File: src/rtl/seq_detect_stream_ctrl.sv
// seq_detect_stream_ctrl: accepts parallel words over valid/ready, serializes
// them MSB-first one bit per cycle, and runs an overlapping pattern matcher
// with a saturating match counter and a sticky threshold interrupt.
module seq_detect_stream_ctrl #(
    parameter int DATA_W = 8,
    parameter int PAT_W  = 4,
    parameter int CNT_W  = 8
) (
    input  logic              clk_i,
    input  logic              reset_i,
    input  logic              enable_i,
    input  logic              clear_i,
    input  logic [PAT_W-1:0]  cfg_pattern_i,
    input  logic [CNT_W-1:0]  cfg_threshold_i,
    input  logic              in_valid_i,
    input  logic [DATA_W-1:0] in_data_i,
    output logic              in_ready_o,
    output logic              bit_out_o,
    output logic              bit_valid_o,
    output logic              detected_o,
    output logic [CNT_W-1:0]  match_count_o,
    output logic              irq_o,
    output logic              busy_o
);

    localparam int IDX_W  = (DATA_W > 1) ? $clog2(DATA_W) : 1;
    localparam int FILL_W = $clog2(PAT_W + 1);

    typedef enum logic [1:0] {
        IDLE  = 2'd0,
        RUN   = 2'd1,
        SHIFT = 2'd2
    } state_t;

    state_t             state_q;
    logic [DATA_W-1:0]  word_q;
    logic [IDX_W-1:0]   idx_q;
    logic [PAT_W-1:0]   pat_q;
    logic [PAT_W-1:0]   hist_q;
    logic [PAT_W-1:0]   hist_d;
    logic [FILL_W-1:0]  fill_q;
    logic [CNT_W-1:0]   cnt_q;
    logic [CNT_W-1:0]   cnt_inc;
    logic               det_q;
    logic               irq_q;
    logic               last_bit;
    logic               accept;
    logic               match;

    // The word register shifts left, so the bit on the wire is always its MSB.
    assign last_bit    = (state_q == SHIFT) && (idx_q == IDX_W'(DATA_W - 1));
    assign in_ready_o  = enable_i && ((state_q == RUN) || last_bit);
    assign accept      = in_valid_i && in_ready_o;
    assign bit_valid_o = (state_q == SHIFT);
    assign bit_out_o   = bit_valid_o & word_q[DATA_W-1];
    assign busy_o      = (state_q != IDLE);

    // History including the bit on the wire; a match needs PAT_W real bits.
    assign hist_d  = {hist_q[PAT_W-2:0], bit_out_o};
    assign match   = bit_valid_o && (hist_d == pat_q) && (fill_q >= FILL_W'(PAT_W - 1));
    assign cnt_inc = cnt_q + CNT_W'(1);

    assign detected_o    = det_q;
    assign match_count_o = cnt_q;
    assign irq_o         = irq_q;

    // Control FSM: latch pattern on start, accept words, serialize without bubbles.
    always_ff @(posedge clk_i or posedge reset_i) begin
        if (reset_i) begin
            state_q <= IDLE;
            word_q  <= '0;
            idx_q   <= '0;
            pat_q   <= '0;
        end else begin
            case (state_q)
                IDLE: begin
                    if (enable_i) begin
                        pat_q   <= cfg_pattern_i;
                        state_q <= RUN;
                    end
                end
                RUN: begin
                    if (accept) begin
                        word_q  <= in_data_i;
                        idx_q   <= '0;
                        state_q <= SHIFT;
                    end else if (!enable_i) begin
                        state_q <= IDLE;
                    end
                end
                SHIFT: begin
                    if (last_bit) begin
                        if (accept) begin
                            // next word starts on the very next cycle
                            word_q <= in_data_i;
                            idx_q  <= '0;
                        end else begin
                            word_q  <= word_q << 1;
                            state_q <= enable_i ? RUN : IDLE;
                        end
                    end else begin
                        // enable is not consulted here: a word in flight always completes
                        word_q <= word_q << 1;
                        idx_q  <= idx_q + IDX_W'(1);
                    end
                end
                default: state_q <= IDLE;
            endcase
        end
    end

    // Matcher: history/fill tracking, registered match pulse, counter and irq.
    always_ff @(posedge clk_i or posedge reset_i) begin
        if (reset_i) begin
            hist_q <= '0;
            fill_q <= '0;
            cnt_q  <= '0;
            det_q  <= 1'b0;
            irq_q  <= 1'b0;
        end else if (clear_i) begin
            // clear beats a coincident match and drops the bit on the wire
            hist_q <= '0;
            fill_q <= '0;
            cnt_q  <= '0;
            det_q  <= 1'b0;
            irq_q  <= 1'b0;
        end else begin
            det_q <= match;
            if (bit_valid_o) begin
                hist_q <= hist_d;
                if (fill_q < FILL_W'(PAT_W)) begin
                    fill_q <= fill_q + FILL_W'(1);
                end
            end
            if (match && !(&cnt_q)) begin
                cnt_q <= cnt_inc;
                if ((cfg_threshold_i != '0) && (cnt_inc == cfg_threshold_i)) begin
                    irq_q <= 1'b1;
                end
            end
        end
    end

endmodule

File: config.mk
export PLATFORM = asap7
export DESIGN_NAME = seq_detect_stream_ctrl
export DESIGN_NICKNAME = d
export VERILOG_FILES = /design/src/rtl/seq_detect_stream_ctrl.sv
export SDC_FILE = /design/constraint.sdc
export NUM_CORES = 1
export LEC_CHECK = 0
export BUFFER_PORTS_ARGS = -buffer_cell BUFx4_ASAP7_75t_R
export CAP_MARGIN = 5
export CORE_UTILIZATION = 30
export CORNER = WC
export CTS_CLUSTER_DIAMETER = 8
export DETAILED_ROUTE_END_ITERATION = 12
export GPL_TIMING_DRIVEN = 1
export HOLD_SLACK_MARGIN = 6.0
export PLACE_DENSITY = 0.47
export SLEW_MARGIN = 20
export SYNTH_ARGS = -nofsm -noshare
export SYNTH_HDL_FRONTEND = slang
export SYNTH_SLANG_ARGS = --single-unit
export TNS_END_PERCENT = 30
File: constraint.sdc
# times in ps, capacitances in fF
create_clock -name clk_i -period 580 [get_ports clk_i]
set_clock_uncertainty 20 [all_clocks]
set_input_delay 116 -clock clk_i [delete_from_list [all_inputs] [get_ports clk_i]]
set_output_delay 116 -clock clk_i [all_outputs]
set_load 5 [all_outputs]
# --- After elaboration in Yosys (flattened, before gate mapping) ---
# Cells that the tools add are included.
# W data, S select, Z words.
totals:
  reg_bits: 33
  in_bits: 25
  out_inout_bits: 14
  wordCells: 73
classes:
  add_sub_neg: 3
  n_lt_le_gt_ge: 2
  n_eq_ne: 10
  mux: 25
  n_bitwise: 1
  n_reduce_logical: 23
op_table:
  columns: ["cell", "count"]
  rows:
  - ["$mux W8", 5]
  - ["$mux W3", 7]
  - ["$pmux W8 S2", 1]
  - ["$reduce_bool A2 Y1", 6]
  - ["$mux W2", 5]
  - ["$add A8 B1 Y8 const B", 1]
  - ["$eq A8 B8 Y1", 1]
  - ["$reduce_and A2 Y1", 4]
  - ["$reduce_and A8 Y1", 1]
  - ["$reduce_bool A8 Y1", 1]
  - ["$logic_and A1 B1 Y1", 7]
  - ["$add A3 B1 Y3 const B", 2]
  - ["$ne A2 B2 Y1 const B", 3]
  - ["$pmux W2 S3", 1]
  - ["$pmux W3 S2", 1]
  - ["$mux W1", 5]
  - ["$eq A4 B4 Y1", 1]
  - ["$reduce_and A4 Y1", 1]
  - ["$eq A3 B3 Y1 const B", 1]
  - ["$ge A3 B2 Y1 const B", 1]
  - ["$lt A3 B3 Y1 const B", 1]
  - ["$ne A3 B3 Y1 const B", 1]
  - ["$eq A2 B1 Y1 const B", 1]
  - ["$eq A2 B2 Y1 const B", 1]
  - ["5 further kinds", 5]

# --- Logic depth before layout (Yosys ltp) ---
logic_depth:
  depth_word: 8
  ltp_mapped: 8
  mapped_depth_nobuf: 6

# --- Worst setup path before layout ---
# Ideal clock, no wire load.
synth_path:
  path_kind: "register to register"
  start: "reg cnt_q[1], in the netlist match_count_o[1]"
  end: "reg irq_q, in the netlist irq_o"
  setup_time_ps: 33.0
  arrival_time_ps: 404.1
  t_required_ps: 527.0
  slack_ps: 122.9
  stages_incl_launch_ff: 8
  path_buffers: 2
  period_less_slack_ps: 457.1
  path_cell_list: "DFFASRHQNx1 BUFx6f OR5x1 NOR2x1 AO21x1 AND5x1 AO32x1 BUFx3"
synth_between:
  elab_chain_cells: 5
  word_cells_on_any_way: 9
  cone_classes: "1 x add/sub; 1 x eq/ne; 7 x reduce/logical"
synth_rtl:
  columns: ["element", "line_no", "source"]
  rows:
  - ["start, declared", "42", "logic [CNT_W-1:0] cnt_q;"]
  - ["start signal, assigned", "136", "cnt_q <= cnt_inc;"]
  - ["$add A8 B1 Y8 / $reduce_and A8 Y1 (equally long branches)", "61, 135", null]
  - ["$eq A8 B8 Y1 / $logic_not A1 Y1 (equally long branches)", "137, 135", null]
  - ["$logic_and A1 B1 Y1 (on tied branches)", "137, 135", null]
  - ["$reduce_bool A2 Y1 (no source line)", null, null]
  - ["$reduce_and A2 Y1 (no source line) (*)", null, null]
  - ["end signal, assigned", "119", "irq_q <= 1'b0;"]
  - ["end signal, assigned", "126", "irq_q <= 1'b0;"]
  - ["end signal, assigned", "138", "irq_q <= 1'b1;"]
  - ["end, declared", "45", "logic irq_q;"]
# Mark *: on every way between the ends. The rest lies on a longest branch, timed or not.
# A chain may end at the register's enable or synchronous reset.

# --- Worst setup path in the final report ---
layout_path:
  start: "reg state_q[1]"
  end: "out in_ready_o"
layout_between:
  elab_chain_cells: 4
  word_cells_on_any_way: 5
  cone_classes: "2 x eq/ne; 3 x reduce/logical"
layout_rtl:
  columns: ["element", "line_no", "source"]
  rows:
  - ["start, declared", "35", "state_t state_q;"]
  - ["start signal, assigned", "99", "state_q <= enable_i ? RUN : IDLE;"]
  - ["$eq A2 B2 Y1", "51", "assign last_bit = (state_q == SHIFT) && (idx_q == IDX_W'(DATA_W - 1));"]
  - ["$logic_and A1 B1 Y1", "51", null]
  - ["$logic_or A1 B1 Y1 (*)", "52", "assign in_ready_o = enable_i && ((state_q == RUN) || last_bit);"]
  - ["$logic_and A1 B1 Y1 (*)", "52", null]
  - ["end, declared", "17", "output logic in_ready_o,"]
# Marked as above.

==> impl_metrics.prom <==
# TYPE chip_impl_metric gauge
chip_impl_info{name="run_status",value="finished clean"} 1
chip_impl_info{name="critical_path.endpoint_type",value="primary output"} 1
chip_impl_metric{name="detailedRoute.firstIterationViolations",unit=""} 49
chip_impl_metric{name="globalRouteTotalUtil",unit=""} 0.05322
chip_impl_metric{name="route.vias.total",unit=""} 2550
chip_impl_metric{name="nNetsFinal",unit=""} 346
chip_impl_metric{name="h-tree-depth",unit=""} 2
chip_impl_metric{name="fillerInstances",unit=""} 571
chip_impl_metric{name="synth.yosys.warnings",unit=""} 1
chip_impl_metric{name="synth_seq_cells",unit=""} 33
chip_impl_metric{name="routed-wl-m4",unit="um"} 44
chip_impl_metric{name="max_freq",unit="MHz"} 1773
chip_impl_metric{name="dpl.hpwl",unit="um"} 500
chip_impl_metric{name="synthToLayoutAreaGrowth",unit="%"} 21.14
chip_impl_metric{name="hold_ws",unit="ps"} 33.64
chip_impl_info{name="postSynth.topFlopCell",value="DFFASRHQNx1_ASAP7_75t_R"} 1
chip_impl_metric{name="initial_core_util",unit=""} 0.3039
chip_impl_metric{name="netlist_instances",unit=""} 257
chip_impl_metric{name="syn_area",unit="sq um"} 33.87
chip_impl_metric{name="detail_route.drc_violations",unit=""} 0
chip_impl_metric{name="max-vdd-ir-drop",unit="mV"} 1.030
chip_impl_info{name="start_kind",value="flip-flop"} 1
chip_impl_metric{name="drt-pass1-iter-count",unit=""} 4
chip_impl_metric{name="final_antenna_net_count",unit=""} 0
chip_impl_metric{name="async_flop_share",unit=""} 1.000
chip_impl_metric{name="row_cnt",unit=""} 39
chip_impl_metric{name="relSlewSlack",unit=""} 0.4961
chip_impl_info{name="dr.max_layer_used",value="M5"} 1
chip_impl_metric{name="dieArea",unit="sq um"} 159.4
chip_impl_info{name="worst_hold_path_type",value="in -> async"} 1
chip_impl_metric{name="cap_viol_max_count",unit=""} 0
chip_impl_info{name="grt_setup_unrepaired",value="no"} 1
chip_impl_metric{name="design.portCount",unit=""} 39
chip_impl_metric{name="power-per-cell-area",unit="nW/um^2"} 4595
chip_impl_metric{name="die_x",unit="um"} 12.63
chip_impl_metric{name="place.gp.congestion",unit=""} 0.5137
chip_impl_metric{name="grt_pass1_wl",unit="um"} 1123
chip_impl_metric{name="dieHeight",unit="um"} 12.63
chip_impl_metric{name="post_drt_via_cell_ratio",unit=""} 6.407
chip_impl_metric{name="postRouteWirelength",unit="um"} 697
chip_impl_metric{name="ys_types",unit=""} 35
chip_impl_metric{name="drive_above_1_share",unit=""} 0.3844
chip_impl_metric{name="utilization",unit=""} 0.3681
chip_impl_metric{name="via_count_of_the_first_global_routing_pass",unit=""} 2291
chip_impl_info{name="clock_tree.root_cell",value="BUFx2_ASAP7_75t_R"} 1
chip_impl_metric{name="clkSlewWorstSetupHoldPaths",unit="ps"} 49
chip_impl_info{name="cts_tree",value="built"} 1
chip_impl_metric{name="synth_top_area_share",unit=""} 0.3693
chip_impl_info{name="yosys-top-cells-area",value="DFFASRHQNx1_ASAP7_75t_R (37%), AO21x1_ASAP7_75t_R (7.0%), AND2x2_ASAP7_75t_R (4.9%), OA211x2_ASAP7_75t_R (4.1%), BUFx2_ASAP7_75t_R (4.1%)"} 1
chip_impl_metric{name="clock_tree.buffer_depth",unit=""} 2
chip_impl_metric{name="fin_cells",unit=""} 398
chip_impl_metric{name="crit_arrival",unit="ps"} 428
chip_impl_metric{name="final-max-slew-violation-count",unit=""} 0
chip_impl_metric{name="m2_length",unit="um"} 295
chip_impl_metric{name="postCtsHoldBufs",unit=""} 0
chip_impl_metric{name="clock_period_minus_worst_slack",unit="ps"} 564.2
chip_impl_metric{name="crit_required",unit="ps"} 444
chip_impl_metric{name="cts-buffers-inserted",unit=""} 5
chip_impl_metric{name="setup_violations",unit=""} 0
chip_impl_metric{name="cts_num_sinks",unit=""} 33
chip_impl_metric{name="power",unit="uW"} 188.5
chip_impl_metric{name="design.core.area",unit="sq um"} 111.5
chip_impl_metric{name="cellLeakagePower",unit="nW"} 440.7
chip_impl_metric{name="finalCritPeriodShare",unit=""} 0.9727
chip_impl_metric{name="synth_area_per_cell",unit="sq um"} 0.1318
chip_impl_metric{name="timing.final.hold_violations",unit=""} 0
chip_impl_metric{name="placed_instances",unit=""} 383
chip_impl_metric{name="global_route_overflow",unit=""} 0
chip_impl_metric{name="m3RoutedLength",unit="um"} 338
chip_impl_metric{name="grt_max_degree",unit=""} 34
chip_impl_metric{name="ys_seq_area_frac",unit=""} 0.3693
chip_impl_metric{name="timing.critical_path.fanout_max",unit=""} 11
chip_impl_metric{name="clk-insertion-delay-late",unit="ps"} 76
chip_impl_metric{name="timing_worst_slew_pin_value",unit="ps"} 161.2
chip_impl_metric{name="final.setup.tns",unit="ps"} 0
chip_impl_metric{name="antennaDiodeCount",unit=""} 0
chip_impl_info{name="path_class",value="reg -> out"} 1
chip_impl_info{name="synth_top_area_cell",value="DFFASRHQNx1_ASAP7_75t_R"} 1
chip_impl_metric{name="drt-wirelength-per-cell",unit="um"} 1.751
chip_impl_metric{name="placement.io_buffers",unit=""} 38
## worst paths after layout
kind / startpoint / endpoint / slack, ps / depth (start not counted)
max in group asynchronous: reset_i / match_count_o[4]$_DFFE_PP0P_ / 427 / 3
setup reg to reg: match_count_o[0]$_DFFE_PP0P_ / match_count_o[4]$_DFFE_PP0P_ / 102 / 5
hold / removal: reset_i / hist_q[1]$_DFFE_PP0P_ / 34 / 2
min in group clk_i: clear_i / fill_q[2]$_DFFE_PP0P_ / 34 / 2
hold reg to reg: fill_q[2]$_DFFE_PP0P_ / fill_q[2]$_DFFE_PP0P_ / 72 / 1
setup / recovery: state_q[1]$_DFFE_PP0P_ / in_ready_o / 16 / 5
## where the power goes
group / switching, mW / internal [mW]
Combinational: 0.0421 / 0.0483
Clock: 0.0172 / 0.0126
Sequential: 0.00962 / 0.0582
Total: 0.0690 / 0.119
## logic make-up (layout without fill, tap and decap cells)
family,count (synthesis),in the layout,synth area share
buffers and inverters,59,90,0.1102
and+or+nand+nor,73,73,0.2049
AOI/OAI and AO/OA,81,81,0.2669
DFF,33,33,0.3693
xor gates and xnor gates,10,10,0.04735
other,1,33,0.001291
## layout make-up
cell class                 instances  area, sq um  share of cell area
multi-input combinational        164        17.58              0.4286
inverter                          32        1.473             0.03589
tie                               33        1.443             0.03518
tap                               78        2.274             0.05544
clock buffer                       6       0.5686             0.01386
timing repair buffer              52        5.176              0.1262
sequential                        33        12.51              0.3049
## flip-flops by register name, summed over array words and instances, names as in the netlist
signal	flops
match_count_o	8
word_q	8
pat_q	4
fill_q	3
hist_q	3
idx_q	3
state_q	2
detected_o	1
irq_o	1
## layout by cell type, fill, tap and decap left out, types with 2 or more instances in the layout
master                   count
AND2x2_ASAP7_75t_R          19
AND3x1_ASAP7_75t_R          14
AO21x1_ASAP7_75t_R          27
AO221x1_ASAP7_75t_R          6
AO31x2_ASAP7_75t_R           2
AO32x1_ASAP7_75t_R          11
AOI21x1_ASAP7_75t_R          3
BUFx10_ASAP7_75t_R           2
BUFx2_ASAP7_75t_R           16
BUFx4_ASAP7_75t_R           38
BUFx6f_ASAP7_75t_R           2
DFFASRHQNx1_ASAP7_75t_R     33
INVx1_ASAP7_75t_R           28
INVx2_ASAP7_75t_R            3
NAND2x1_ASAP7_75t_R         14
NAND3x1_ASAP7_75t_R          2
NOR2x1_ASAP7_75t_R           8
OA211x2_ASAP7_75t_R         12
OA21x2_ASAP7_75t_R          12
OAI21x1_ASAP7_75t_R          5
OR2x2_ASAP7_75t_R            3
OR3x1_ASAP7_75t_R            5
OR4x1_ASAP7_75t_R            2
TIEHIx1_ASAP7_75t_R         33
XNOR2x2_ASAP7_75t_R          4
XOR2x2_ASAP7_75t_R           6
## worst max-delay path, stage by stage (launching register included)
cell and delay (ps):
DFFASRHQNx1_ASAP7_75t_R 118, BUFx6f_ASAP7_75t_R 46, AND2x2_ASAP7_75t_R 43, OR2x2_ASAP7_75t_R 57
AND2x2_ASAP7_75t_R 39, BUFx4_ASAP7_75t_R 46
## per-stage QoR
stage	cell area, sq um	setup WS [ps]
2_1_floorplan	35.27	122.9
4_1_cts	40.08	3.850
5_1_grt	41.03	0.9338
3_5_place_dp	39.51	98.34
3_3_place_gp	39.51	99.47
6_report	41.03	15.84
## repair_timing
action	CTS	global route
resized for setup	0	3
setup endpoints to repair	0	1
endpoints found under the hold margin	0	0
setup buffers	0	7
## synthesized netlist by cell type, types with 2 or more instances
cell                     number
AND2x2_ASAP7_75t_R           19
AND3x1_ASAP7_75t_R           14
AO21x1_ASAP7_75t_R           27
AO221x1_ASAP7_75t_R           6
AO31x2_ASAP7_75t_R            2
AO32x1_ASAP7_75t_R           11
AOI21x1_ASAP7_75t_R           3
BUFx2_ASAP7_75t_R            19
BUFx3_ASAP7_75t_R             4
BUFx6f_ASAP7_75t_R            3
DFFASRHQNx1_ASAP7_75t_R      33
INVx1_ASAP7_75t_R            29
INVx2_ASAP7_75t_R             3
NAND2x1_ASAP7_75t_R          14
NAND3x1_ASAP7_75t_R           2
NOR2x1_ASAP7_75t_R            8
OA211x2_ASAP7_75t_R          12
OA21x2_ASAP7_75t_R           12
OAI21x1_ASAP7_75t_R           5
OR2x2_ASAP7_75t_R             3
OR3x1_ASAP7_75t_R             5
OR4x1_ASAP7_75t_R             2
XNOR2x2_ASAP7_75t_R           4
XOR2x2_ASAP7_75t_R            6
## metal layers
| layer | track usage | up-vias |
|---|---|---|
| M6 | 0 | 0 |
| M2 | 0.1291 | 1435 |
| M1 | - | 974 |
| M3 | 0.1006 | 118 |
| M4 | 0.01529 | 23 |
| M7 | 0 | - |
| M5 | 0.01580 | 0 |
Power figures use the tool's default switching activity.
